[src/rtl/cluster_pkg.sv]
`default_nettype none
// ============================================================================
//  Module      : cluster_pkg
//  Description : Shared constants and types for the cluster encoder: segment
//                geometry, address/slot widths and the collector state type.
//  Revision    : 1.0  initial release
// ============================================================================
package cluster_pkg;

   localparam int MXSEGS     = 12;
   localparam int SEGSIZE    = 64;
   localparam int MXADRB     = 10;
   localparam int MXCLUSTERS = 8;

   localparam int VPFW       = MXSEGS * SEGSIZE;   // 768 strips
   localparam int SEGIDXW    = 4;                  // segment index width
   localparam int OFFW       = 6;                  // bit offset inside a segment
   localparam int CNTW       = 4;                  // slot count 0..MXCLUSTERS
   localparam int SLOTIDXW   = 3;                  // slot index 0..MXCLUSTERS-1

   localparam logic [MXADRB-1:0] INVALID_ADR    = {MXADRB{1'b1}};
   localparam logic [CNTW-1:0]   MXCLUSTERS_CNT = CNTW'(MXCLUSTERS);

   // One cluster slot holds one strip address
   typedef logic [MXADRB-1:0] slot_t;

   // Collector state: addresses are ignored until the first frame boundary
   typedef enum logic [0:0] {
      ST_IDLE    = 1'b0,
      ST_COLLECT = 1'b1
   } coll_state_e;

endpackage
`default_nettype wire

[src/rtl/priority_encoder_64.sv]
`default_nettype none
// ============================================================================
//  Module      : priority_encoder_64
//  Description : Combinational LSB-first encoder for one 64-bit segment.
//                active = any bit set, off = position of the lowest set bit.
//  Revision    : 1.0  initial release
// ============================================================================
module priority_encoder_64
   import cluster_pkg::*;
(
   input  logic [SEGSIZE-1:0] seg,
   output logic               active,
   output logic [OFFW-1:0]    off
);

   // Scan from the top down so the lowest set bit is the last one to win
   always_comb begin
      active = |seg;
      off    = '0;
      for (int i = SEGSIZE - 1; i >= 0; i--) begin
         if (seg[i]) begin
            off = OFFW'(i);
         end
      end
   end

endmodule
`default_nettype wire

[src/rtl/cluster_encoder.sv]
`default_nettype none
// ============================================================================
//  Module      : cluster_encoder
//  Description : 3-stage pipelined priority encoder over the 768-bit VPF
//                vector (one address per cycle) plus a per-frame collector
//                that gathers up to MXCLUSTERS addresses for the packer.
//  Revision    : 1.0  initial release
// ============================================================================
module cluster_encoder
   import cluster_pkg::*;
(
   input  logic                         clock,
   input  logic                         global_reset_n,
   input  logic                         frame_start,
   input  logic [VPFW-1:0]              vpfs_in,
   output logic [MXADRB-1:0]            adr_out,
   output logic                         adr_valid,
   output logic [MXCLUSTERS*MXADRB-1:0] clusters_out,
   output logic [CNTW-1:0]              cluster_cnt,
   output logic                         overflow,
   output logic                         frame_valid
);

   // ---------------- Stage 1: per-segment encode ----------------
   logic [MXSEGS-1:0] seg_act_d;
   logic [MXSEGS-1:0] seg_act_q;
   logic [OFFW-1:0]   seg_off_d [MXSEGS];
   logic [OFFW-1:0]   seg_off_q [MXSEGS];

   generate
      for (genvar g = 0; g < MXSEGS; g++) begin : g_seg
         priority_encoder_64 u_enc (
            .seg    (vpfs_in[g*SEGSIZE +: SEGSIZE]),
            .active (seg_act_d[g]),
            .off    (seg_off_d[g])
         );
      end
   endgenerate

   // Register the per-segment active flags and offsets
   always_ff @(posedge clock or negedge global_reset_n) begin
      if (!global_reset_n) begin
         seg_act_q <= '0;
         for (int i = 0; i < MXSEGS; i++) begin
            seg_off_q[i] <= '0;
         end
      end else begin
         seg_act_q <= seg_act_d;
         for (int i = 0; i < MXSEGS; i++) begin
            seg_off_q[i] <= seg_off_d[i];
         end
      end
   end

   // ---------------- Stage 2: lowest active segment ----------------
   logic [SEGIDXW-1:0] segidx_d;
   logic [OFFW-1:0]    off_d;
   logic               any_d;
   logic [SEGIDXW-1:0] segidx_q;
   logic [OFFW-1:0]    off_q;
   logic               any_q;

   // 12-input priority mux: the lowest-index active segment wins
   always_comb begin
      segidx_d = '0;
      off_d    = '0;
      any_d    = |seg_act_q;
      for (int i = MXSEGS - 1; i >= 0; i--) begin
         if (seg_act_q[i]) begin
            segidx_d = SEGIDXW'(i);
            off_d    = seg_off_q[i];
         end
      end
   end

   // Register the selected segment, its offset and the any-hit flag
   always_ff @(posedge clock or negedge global_reset_n) begin
      if (!global_reset_n) begin
         segidx_q <= '0;
         off_q    <= '0;
         any_q    <= 1'b0;
      end else begin
         segidx_q <= segidx_d;
         off_q    <= off_d;
         any_q    <= any_d;
      end
   end

   // ---------------- Stage 3: address output ----------------
   logic [MXADRB-1:0] adr_q;
   logic              adr_valid_q;

   // segidx*64 + off is a plain concatenation; hold the last address when idle
   always_ff @(posedge clock or negedge global_reset_n) begin
      if (!global_reset_n) begin
         adr_q       <= '0;
         adr_valid_q <= 1'b0;
      end else begin
         adr_valid_q <= any_q;
         if (any_q) begin
            adr_q <= {segidx_q, off_q};
         end
      end
   end

   // ---------------- frame_start alignment ----------------
   logic [2:0] start_sr_q;
   logic       start_d3;

   // Delay frame_start by the pipeline depth so it lines up with adr_out
   always_ff @(posedge clock or negedge global_reset_n) begin
      if (!global_reset_n) begin
         start_sr_q <= '0;
      end else begin
         start_sr_q <= {start_sr_q[1:0], frame_start};
      end
   end

   assign start_d3 = start_sr_q[2];

   // ---------------- Collector ----------------
   coll_state_e                  state_q;
   slot_t                        slots_q [MXCLUSTERS];
   logic [CNTW-1:0]              cnt_q;
   logic                         ovf_q;
   logic [MXCLUSTERS*MXADRB-1:0] clusters_q;
   logic [CNTW-1:0]              cluster_cnt_q;
   logic                         overflow_q;
   logic                         frame_valid_q;

   // Frame collector FSM; an address coinciding with start_d3 opens the new
   // frame (slot 0) and is not part of the frame being closed
   always_ff @(posedge clock or negedge global_reset_n) begin
      if (!global_reset_n) begin
         state_q       <= ST_IDLE;
         for (int i = 0; i < MXCLUSTERS; i++) begin
            slots_q[i] <= INVALID_ADR;
         end
         cnt_q         <= '0;
         ovf_q         <= 1'b0;
         clusters_q    <= '1;
         cluster_cnt_q <= '0;
         overflow_q    <= 1'b0;
         frame_valid_q <= 1'b0;
      end else begin
         frame_valid_q <= 1'b0;
         case (state_q)
            ST_IDLE: begin
               if (start_d3) begin
                  state_q <= ST_COLLECT;
                  for (int i = 0; i < MXCLUSTERS; i++) begin
                     slots_q[i] <= INVALID_ADR;
                  end
                  ovf_q <= 1'b0;
                  if (adr_valid_q) begin
                     slots_q[0] <= adr_q;
                     cnt_q      <= CNTW'(1);
                  end else begin
                     cnt_q      <= '0;
                  end
               end
            end
            ST_COLLECT: begin
               if (start_d3) begin
                  for (int i = 0; i < MXCLUSTERS; i++) begin
                     clusters_q[i*MXADRB +: MXADRB] <= slots_q[i];
                     slots_q[i] <= INVALID_ADR;
                  end
                  cluster_cnt_q <= cnt_q;
                  overflow_q    <= ovf_q;
                  frame_valid_q <= 1'b1;
                  ovf_q         <= 1'b0;
                  if (adr_valid_q) begin
                     slots_q[0] <= adr_q;
                     cnt_q      <= CNTW'(1);
                  end else begin
                     cnt_q      <= '0;
                  end
               end else if (adr_valid_q) begin
                  if (cnt_q < MXCLUSTERS_CNT) begin
                     slots_q[cnt_q[SLOTIDXW-1:0]] <= adr_q;
                     cnt_q <= cnt_q + CNTW'(1);
                  end else begin
                     ovf_q <= 1'b1;
                  end
               end
            end
            default: state_q <= ST_IDLE;
         endcase
      end
   end

   assign adr_out      = adr_q;
   assign adr_valid    = adr_valid_q;
   assign clusters_out = clusters_q;
   assign cluster_cnt  = cluster_cnt_q;
   assign overflow     = overflow_q;
   assign frame_valid  = frame_valid_q;

endmodule
`default_nettype wire

[config.mk]
export PLATFORM = ihp-sg13g2
export DESIGN_NAME = cluster_encoder
export DESIGN_NICKNAME = d
export VERILOG_FILES = /design/src/rtl/cluster_pkg.sv /design/src/rtl/priority_encoder_64.sv /design/src/rtl/cluster_encoder.sv
export SDC_FILE = /design/constraint.sdc
export NUM_CORES = 1
export LEC_CHECK = 0
export BUFFER_PORTS_ARGS = -buffer_cell sg13g2_buf_2
export CAP_MARGIN = 20
export CORE_MARGIN = 24
export CORE_UTILIZATION = 50
export DETAILED_ROUTE_END_ITERATION = 16
export PLACE_DENSITY_LB_ADDON = 0.1
export SYNTH_ARGS = -nofsm -noshare
export SYNTH_HDL_FRONTEND = slang
export SYNTH_HIERARCHICAL = 1
export SYNTH_SLANG_ARGS = --single-unit
[constraint.sdc]
create_clock -name clock -period 1.58 [get_ports clock]
set_input_delay 0.237 -clock clock [delete_from_list [all_inputs] [get_ports clock]]
set_output_delay 0.237 -clock clock [all_outputs]
set_load 0.03 [all_outputs]
Yosys cells after proc, flatten, opt, wreduce, memory -nomap -nowiden
Cells that the tools add are included.
{"block": "classes", "div_mod_pow": 0, "n_mux": 815, "add_sub_neg": 1, "reduce_logical": 17, "multipliers": 0, "order_cmp": 3, "bitwise": 2, "shifts": 0, "n_eq_ne": 4}
{"cell": "2-to-1 mux 6 bit", "n": 780}
{"cell": "OR reduction 64 bit", "n": 12}
{"cell": "2-to-1 mux 80 bit", "n": 4}
{"cell": "one-hot mux 80 bit (2 select lines)", "n": 1}
{"cell": "bitwise mux 80 bit", "n": 1}
{"cell": "2-to-1 mux 4 bit", "n": 16}
{"cell": "demux 10 bit (select 3 bit)", "n": 1}
{"cell": "2-to-1 mux 10 bit", "n": 2}
{"cell": "OR reduction 12 bit", "n": 1}
{"cell": "2-to-1 mux 1 bit", "n": 8}
{"cell": "one-hot mux 4 bit (2 select lines)", "n": 1}
{"cell": "!= test 3 bit, second input constant", "n": 2}
{"cell": "AND reduction 3 bit", "n": 2}
{"cell": "adder 4 x 1 -> 4 bit, second input constant", "n": 1}
{"cell": "greater-or-equal comparator 4 bit, second input constant", "n": 1}
{"cell": "< comparator 4 x 1 -> 1 bit, second input constant", "n": 1}
{"cell": "< comparator 4 bit, second input constant", "n": 1}
{"cell": "inverter 3 -> 4 bit", "n": 1}
{"cell": "!= test 3 x 2 -> 1 bit, second input constant", "n": 1}
{"cell": "!= test 2 bit, second input constant", "n": 1}
{"cell": "one-hot mux 1 bit (2 select lines)", "n": 1}
{"cell": "AND reduction 2 bit", "n": 1}
{"cell": "logical AND 1 bit", "n": 1}
{"cell": "inverter 1 bit", "n": 1}
{"block": "word_totals", "latchBits": 0, "output_inout_bits": 97, "reg_bits": 281, "n_memories": 0, "ram_bits": 0, "romBits": 0}

Logic depth before layout (Yosys ltp)
Gate-level depths: netlist of run 1.
{"block": "depth", "ltp_word": 64, "ltp_mapped": 7}

By module
The synthesis of run 1 kept the hierarchy.
{"mod": "cluster_encoder", "area_per_inst_um2": 19793.1, "cells_per_inst": 791, "n_inst": 1, "seq_area_each_um2": 13765.9}
{"mod": "priority_encoder_64 at g_seg[0].u_enc ...", "area_per_inst_um2": 1549.5, "cells_per_inst": 160, "n_inst": 11, "seq_area_each_um2": 0.0}
{"mod": "priority_encoder_64 at g_seg[9].u_enc", "area_per_inst_um2": 1496.9, "cells_per_inst": 157, "n_inst": 1, "seq_area_each_um2": 0.0}

Worst setup path after synthesis of run 1
OpenSTA, ideal clock, no wires.
{"block": "synth_path", "path_type": "reg2reg", "startpoint": "reg start_sr_q[2]", "endpoint": "reg slots_q[20] in the netlist's numbering", "period_less_slack_ns": 1.027, "setup_slack_ns": 0.553, "required_ns": 1.458, "path_stages_with_launch": 7, "n_path_buf": 3, "setup_time_ns": 0.122, "t_arrival_ns": 0.905, "path_cell_list": "dfrbpq_1 buf_16 nand2b_2 buf_8 o21ai_1 buf_8 mux2_1"}
{"block": "synth_between", "elab_chain_len": 2, "word_cells_on_any_way": 6}
{"element": "from (decl)", "line": "cluster_encoder.sv:107", "text": "logic [2:0] start_sr_q;"}
{"element": "from (signal assigned)", "line": "cluster_encoder.sv:115", "text": "start_sr_q <= {start_sr_q[1:0], frame_start};"}
{"element": "!= test 3 x 2 -> 1 bit (no line), or another cell as far along"}
{"element": "AND reduction 3 bit (no line) or one-hot mux 80 bit (2 select lines) (tied branches)"}
{"element": "to (signal, indexed assignment)", "line": "cluster_encoder.sv:181", "text": "slots_q[cnt_q[SLOTIDXW-1:0]] <= adr_q;"}
{"element": "to (decl)", "line": "cluster_encoder.sv:123", "text": "slot_t slots_q [MXCLUSTERS];"}
Several ways; a longest one is shown, not always the timed one.
A chain may end at the register's enable or synchronous reset.

Final worst setup path of run 1
{"block": "layout_path", "startpoint": "reg start_sr_q[2]", "endpoint": "reg slots_q[73] in the netlist's numbering"}
Same word-level chain as after synthesis.

==> key figures, run 1 <==
Floorplan
  – Top Ports: approximately 870
  – Core area: approximately 75000 µm²
  – Initial Utilization: 0.509
  – Die Span Y: 325 µm
  – Tap cells: 0
  – Die ar.: 106000 µm²
  – Placement Rows: roughly 70
  – Die extent in x: 325 µm

Yosys
  – Primary FF master, synth: dfrbpq_1
  – Simple-Gate Fraction of Synth Area: 0.371
  – Distinct cells, synth: 34
  – Synth Register Bits: 281
  – Largest family of logic cells by synthesized area: simple AND/OR/NAND/NOR gates
  – Synth Cell Area: 38300 µm²
  – Syn Nets: 3479
  – Post-synthesis sequential area ratio: 0.359
  – Post-synthesis compound-gate area fraction: 0.136
  – Ys Warns: 15
  – Syn avg cell area: between 10 and 15 µm²
  – Multiplexer area fraction after synthesis: 0.0819
  – XOR/XNOR Fraction of Synth Area: 0
  – Syn Inst Count: between 2k and 3k

Critical path
  – Peak fanout along the critical path: 8
  – R2R depth: 5
  – CP cell instances: nand2b_2, buf_1, o21ai_1, buf_1, mux2_1
  – Reg-to-reg endpoint: slots_q[73]
  – CP Capture Type: flop
  – Reg2reg setup slack: 0.21 ns
  – CP arrival: roughly 1.6 ns
  – Max stage delay cell, worst path: buf_1
  – CP required: 1.76 ns
  – Crit path largest cell delay: 0.27 ns
  – Kind of critical path: reg -> reg
  – Most frequent cell on the critical path: buf_1
  – Worst r2r src: start_sr_q[2]
  – CP Launch Type: flop

Place
  – Cell total after placement: approximately 3.6k
  – Routability Congestion: 0.728
  – Number of buffers added on ports: roughly 870
  – Post-DP HPWL: 110 mm

Power
  – Clock power share: 0.287
  – Switch share: 0.221
  – Leak pwr: 1950 nW
  – Flop pwr share: 0.523
  – Switch Pwr: roughly 4.8 mW
  – Pwr/cell area: 448 nW/µm²
  – Gate power share: 0.191
  – VDD IR-drop max: 10900 µV
  – Cell Int Power: 16.9 mW

GRT
  – GRT Metal2 Usage: 0.344
  – Number of global-route vias before repair: 24.0k
  – Pin count of the biggest net entering global routing: 9
  – Metal3 Usage GRT: 0.235
  – First-pass GRT wire length: roughly 180 mm
  – Global route total overflow: 0
  – Metal4 usage: 0.0161
  – Tot GR Track Use: 0.146
  – Initial antenna violation count: 1
  – Busiest layer in global routing: Metal2

Detailed routing
  – Metal4 WL: ~7.5 mm
  – Total wire length: approximately 120 mm
  – Pre-antenna DRT Iters: 5
  – Via count: 23.7k
  – DRC: 0
  – Vias per cell: 6.44
  – Post-route ant nets: 0
  – Routed wire length on Metal3: 55.3 mm
  – Metal2 wire length: 60.9 mm
  – WL/cell: 33.7 µm
  – 1st-iter DRT viols: 1478

Layout
  – Multi-input logic area: 22600 µm²
  – Commonest cells after routing, fill and taps aside: 888 x buf_2, 313 x nor2_1, 281 x dfrbpq_1, 272 x inv_1, 263 x a21oi_1
  – Final nets: 4451
  – Post-route insts no fill: 3685
  – Layout fillers: 3964
  – Register Area: between 10000 and 15000 µm²
  – Most common cell after layout, fill and taps aside: buf_2
  – Area growth, synth to finish: 26.6%
  – Share of cells above drive strength 1: 0.302

Clocking
  – Post-CTS setup buffer count: 0
  – CTS sink cnt: between 200 and 300
  – Clock Path Buffers: 3
  – CTS buffer count: between 40 and 50
  – PostCTS Resize Cnt: 0
  – CTS Hold Bufs: 0
  – CTS tree: done
  – H-tree levels: 3
  – Root Buffer: buf_8
  – Clk pin slew, worst setup/hold paths: 0.03 ns
  – Worst-skew pair later-pin latency: 0.30 ns

Hold path
  – Hold Path Depth: 1
  – Source of the worst hold timing path: frame_start
  – Min-Delay Path Class: in -> reg
  – WHS Endpoint: start_sr_q[0]

STA
  – Clock Skew: 0.00897 ns
  – Slew @ Worst Pin: 0.413 ns
  – Final Hold Vio Count: 0
  – Tmin final: around 1.4 ns
  – Total negative slack: 0 ns
  – Relative slew slack: 0.835
  – Max-fanout violation count: 0
  – Pins over their slew limit: 0
  – Final period util: 0.869
  – Maximum clock rate: 0.728 GHz
  – RSZ-0062 raised after global routing: false
  – Final setup fails: 0

Status
  – Outcome: completed

Run
  – Maxcap violations: 0
-- stage by stage --
| step | hold slack, ns | setup slack (ns) | power [mW] | cell area (µm²) | utilization |
|---|---|---|---|---|---|
| final | 0.0299 | 0.207 | 21.8 | 48500 | 0.645 |
| after global routing | 0.0102 | 0.0900 | 22.4 | 48500 | 0.645 |
| after CTS | 0.0160 | 0.231 | 21.8 | 48500 | 0.645 |
| after detailed placement | 0.189 | 0.260 | 15.6 | 46500 | 0.617 |
| after global placement | 0.186 | 0.291 | 15.4 | 46500 | 0.617 |
| after floorplan | 0.184 | 0.553 | 13.5 | 38300 | - |
-- critical path, delay by kind of cell (launching register included) --
family          cells  cell delay, ns
flops               1            0.22
buf+inv             2            0.42
compound gates      1            0.21
simple gates        1            0.18
mux                 1            0.22
-- routing by layer --
metal | share of wire | up-vias
Metal5 | 0.0038 | -
Metal4 | 0.060 | 38
Metal3 | 0.45 | 891
Metal2 | 0.49 | 11000
Metal1 | - | 11800
-- power by group through the flow --
stage	clock, mW	combinational (mW)	sequential, mW
after floorplan	0	2.23	11.2
after global placement	0	4.00	11.4
after detailed placement	0	4.10	11.4
after CTS	6.26	4.13	11.4
after global routing	6.50	4.46	11.5
final	6.24	4.15	11.4
-- worst max path at each step --
stage / start / end / slack, ns / cells past startpoint
finish: start_sr_q[2] / slots_q[73] / 0.21 / 5
global route: start_sr_q[2] / slots_q[73] / 0.09 / 5
detailed placement: start_sr_q[2] / slots_q[75] / 0.26 / 5
CTS: start_sr_q[2] / slots_q[73] / 0.23 / 5
global placement: start_sr_q[2] / slots_q[77] / 0.29 / 5
floorplan: start_sr_q[2] / slots_q[20] / 0.55 / 6
-- cell usage after synthesis, drive strengths merged, types with 4 or more instances --
master  number  share of area
nand3b       4         0.0013
nand4       19         0.0054
a22oi        6         0.0017
nor2b       63          0.015
and2        87          0.021
inv        272          0.039
dfrbpq     281           0.36
or3         12         0.0040
a221oi      38          0.014
nor2       326          0.063
a21oi      263          0.062
nand3       58          0.014
buf         36          0.013
or4         23         0.0087
o21ai      241          0.057
nor3       205          0.051
nand2      136          0.026
nand2b      99          0.024
or2        100          0.024
nor4       251           0.11
and3        12         0.0040
mux2       173          0.082
-- final cells by class --
| type | instances | area share |
|---|---|---|
| multi-input cells | 2119 | 0.465 |
| inverters | 272 | 0.0305 |
| clock buffers | 50 | 0.0427 |
| diodes | 1 | 0.000112 |
| clock inverters | 1 | 0.000112 |
| flip-flops and latches | 281 | 0.284 |
| repair buffers | 961 | 0.178 |
-- cell families (layout without fill, tap and decap cells) --
family                 count (synthesis)  in the layout
AO/OA/AOI/OAI                        551            551
flip-flops                           281            281
buffers and inverters                308           1284
multiplexers                         173            173
AND/OR/NAND/NOR                     1395           1395
other                                  0              1
-- registers in the layout (all words and copies together) (netlist names) --
| name | flops |
|---|---|
| clusters_out | 80 |
| slots_q | 80 |
| seg_off_q | 72 |
| seg_act_q | 12 |
| adr_out | 10 |
| off_q | 6 |
| cluster_cnt | 4 |
| cnt_q | 4 |
| segidx_q | 4 |
| start_sr_q | 3 |
| adr_valid | 1 |
| any_q | 1 |
| frame_valid | 1 |
| overflow | 1 |
| ovf_q | 1 |
| state_q | 1 |
No activity file was read; power rests on OpenSTA's default activity.
==> run 2: changes to the inputs <==
--- a/config.mk
+++ b/config.mk
@@ -7,10 +7,13 @@
 export LEC_CHECK = 0
 export BUFFER_PORTS_ARGS = -buffer_cell sg13g2_buf_2
 export CAP_MARGIN = 20
+export CELL_PAD_IN_SITES_DETAIL_PLACEMENT = 0
+export CELL_PAD_IN_SITES_GLOBAL_PLACEMENT = 2
 export CORE_MARGIN = 24
-export CORE_UTILIZATION = 50
+export CORE_UTILIZATION = 34
 export DETAILED_ROUTE_END_ITERATION = 16
 export PLACE_DENSITY_LB_ADDON = 0.1
+export SETUP_SLACK_MARGIN = 0.2
 export SYNTH_ARGS = -nofsm -noshare
 export SYNTH_HDL_FRONTEND = slang
 export SYNTH_HIERARCHICAL = 1
==> run 2 against run 1 <==
Compared with the run above:
- first-iteration DRC count fell by 9.4%
- worst hold slack better by 0.080 ns
- highest routed layer unchanged
- largest power group unchanged
- register-to-register slack better by 0.07 ns
- clock skew up 0.0010 ns
- critical endpoint is now slots_q[72]
- routed wire length is 11% higher
- core utilization shrank 21 points
- sequential power about the same
- global-route usage is 3.0 points lower
- critical path type unchanged
- clock-buffer cell count stayed put
==> key figures, run 2 (synthesis results as in run 1) <==
Status
  – Outcome: completed

Power
  – Flop pwr share: 0.508
  – Pwr/cell area: 457 nW/µm²
  – Switch Pwr: 4.92 mW
  – Switch share: 0.220
  – Leak pwr: between 4000 and 5000 nW
  – VDD IR-drop max: between 15000 and 20000 µV
  – Clock power share: 0.304
  – Cell Int Power: 17.4 mW
  – Gate power share: 0.188

Floorplan
  – Die extent in x: 384 µm
  – Tap cells: 0
  – Top Ports: 868
  – Core area: between 100000 and 150000 µm²
  – Die ar.: 147000 µm²
  – Placement Rows: 88
  – Die Span Y: between 300 and 400 µm
  – Initial Utilization: 0.343

Run
  – Maxcap violations: 0

Detailed routing
  – DRC: 0
  – Post-route ant nets: 0
  – 1st-iter DRT viols: 1339
  – Total wire length: around 140 mm
  – Vias per cell: 6.31
  – WL/cell: 37.2 µm
  – Pre-antenna DRT Iters: 5
  – Via count: 23.3k

Hold path
  – Min-Delay Path Class: in -> reg
  – Source of the worst hold timing path: frame_start
  – Hold Path Depth: 1

Clocking
  – H-tree levels: 3
  – Root Buffer: buf_16
  – CTS sink cnt: 281
  – CTS tree: done
  – Clock Path Buffers: 3
  – Worst-skew pair later-pin latency: 0.27 ns
  – CTS buffer count: 45
  – CTS Hold Bufs: 0
  – Clk pin slew, worst setup/hold paths: 0.02 ns

STA
  – Slew @ Worst Pin: around 0.50 ns
  – RSZ-0062 raised after global routing: false
  – Total negative slack: 0 ns
  – Final setup fails: 0
  – Tmin final: 1.31 ns
  – Final period util: 0.826
  – Clock Skew: 0.0100 ns
  – Max-fanout violation count: 0
  – Final Hold Vio Count: 0
  – Final worst slack: ~0.27 ns
  – Relative slew slack: 0.801
  – Maximum clock rate: 0.766 GHz
  – Pins over their slew limit: 0

GRT
  – Initial antenna violation count: 0
  – First-pass GRT wire length: 192 mm
  – Number of global-route vias before repair: 24.4k
  – Pin count of the biggest net entering global routing: 9
  – Global route total overflow: 0
  – Tot GR Track Use: 0.116

Critical path
  – Worst r2r src: start_sr_q[2]
  – Peak fanout along the critical path: 8
  – CP required: approximately 1.7 ns
  – CP Launch Type: flop
  – R2R depth: 5
  – Kind of critical path: reg -> reg
  – Critical Path Source: start_sr_q[2]
  – CP arrival: 1.45 ns
  – CP Capture Type: flop

Layout
  – Most common cell after layout, fill and taps aside: buf_2
  – Layout fillers: 7114
  – Commonest cells after routing, fill and taps aside: 883 x buf_2, 313 x nor2_1, 281 x dfrbpq_1, 272 x inv_1, 263 x a21oi_1
  – Final nets: approximately 4.5k
  – Post-route insts no fill: between 3k and 4k
  – Final Util: 0.437
  – Share of cells above drive strength 1: 0.301
  – Fin area: 48800 µm²
  – Area growth, synth to finish: 27.2%
  – Antenna cells: 0

Place
  – Area after DPL: 46500 µm²
  – Post-DP HPWL: 122 mm
  – Cell total after placement: approximately 3.6k
  – Number of buffers added on ports: 867
  – Routability Congestion: 0.633
  – Pre-CTS WS: 0.148 ns
==> run 2: cell types whose count changed in the layout (fill, tap and decap cells not counted), sizes merged <==
cell	delta
buf	+4
antennanp	-1
==> run 2: path summary, 6_finish.rpt <==
check,endpoint,slack [ns]
max,slots_q[72],0.27
min,start_sr_q[0],0.11
max reg2reg,slots_q[72],0.27
min reg2reg,start_sr_q[1],0.19
max in group asynchronous,clusters_out[17],0.76
min in group asynchronous,clusters_out[72],0.21
==> run 2: metrics by stage <==
step | hold WS, ns | power, mW
floorplan | 0.184 | 13.5
global placement | 0.186 | 15.5
detailed placement | 0.191 | 15.6
CTS | 0.0688 | 22.4
global route | 0.0646 | 23.1
finish | 0.110 | 22.3
==> run 2: power by group through the flow <==
| stage | combinational (mW) | clock (mW) | sequential, mW |
|---|---|---|---|
| final | 4.19 | 6.78 | 11.3 |
| after global placement | 4.11 | 0 | 11.4 |
| after detailed placement | 4.17 | 0 | 11.4 |
| after CTS | 4.19 | 6.82 | 11.4 |
| after floorplan | 2.23 | 0 | 11.2 |
| after global routing | 4.53 | 7.08 | 11.4 |
==> run 2: critical path, stage by stage (launching register included) <==
cell	delay, ns
dfrbpq_1	0.22
nand2b_2	0.20
buf_1	0.16
o21ai_1	0.21
buf_2	0.21
mux2_1	0.19
==> run 2: final cells by class <==
type	instances	area, µm²	share of cell area
Clock inverter	1	5.44	0.000112
Multi-Input combinational cell	2119	22600	0.463
Timing Repair Buffer	965	8660	0.178
Inverter	272	1480	0.0304
Sequential cell	281	13800	0.282
Clock buffer	50	2270	0.0465
==> run 2: timing repair <==
| item | in CTS | in global routing |
|---|---|---|
| setup buffers | 0 | 2 |
| gates resized for setup | 2 | 5 |
| endpoints found under the setup margin | 7 | 42 |
| pin swaps | 0 | 2 |
==> run 2: per-layer routing <==
metal,vias up,GRT usage,routed length [µm]
Metal5,-,0.00117,453
Metal4,20,0.00380,4490
Metal3,537,0.195,63400
Metal2,11000,0.270,69000
Metal1,11800,-,-
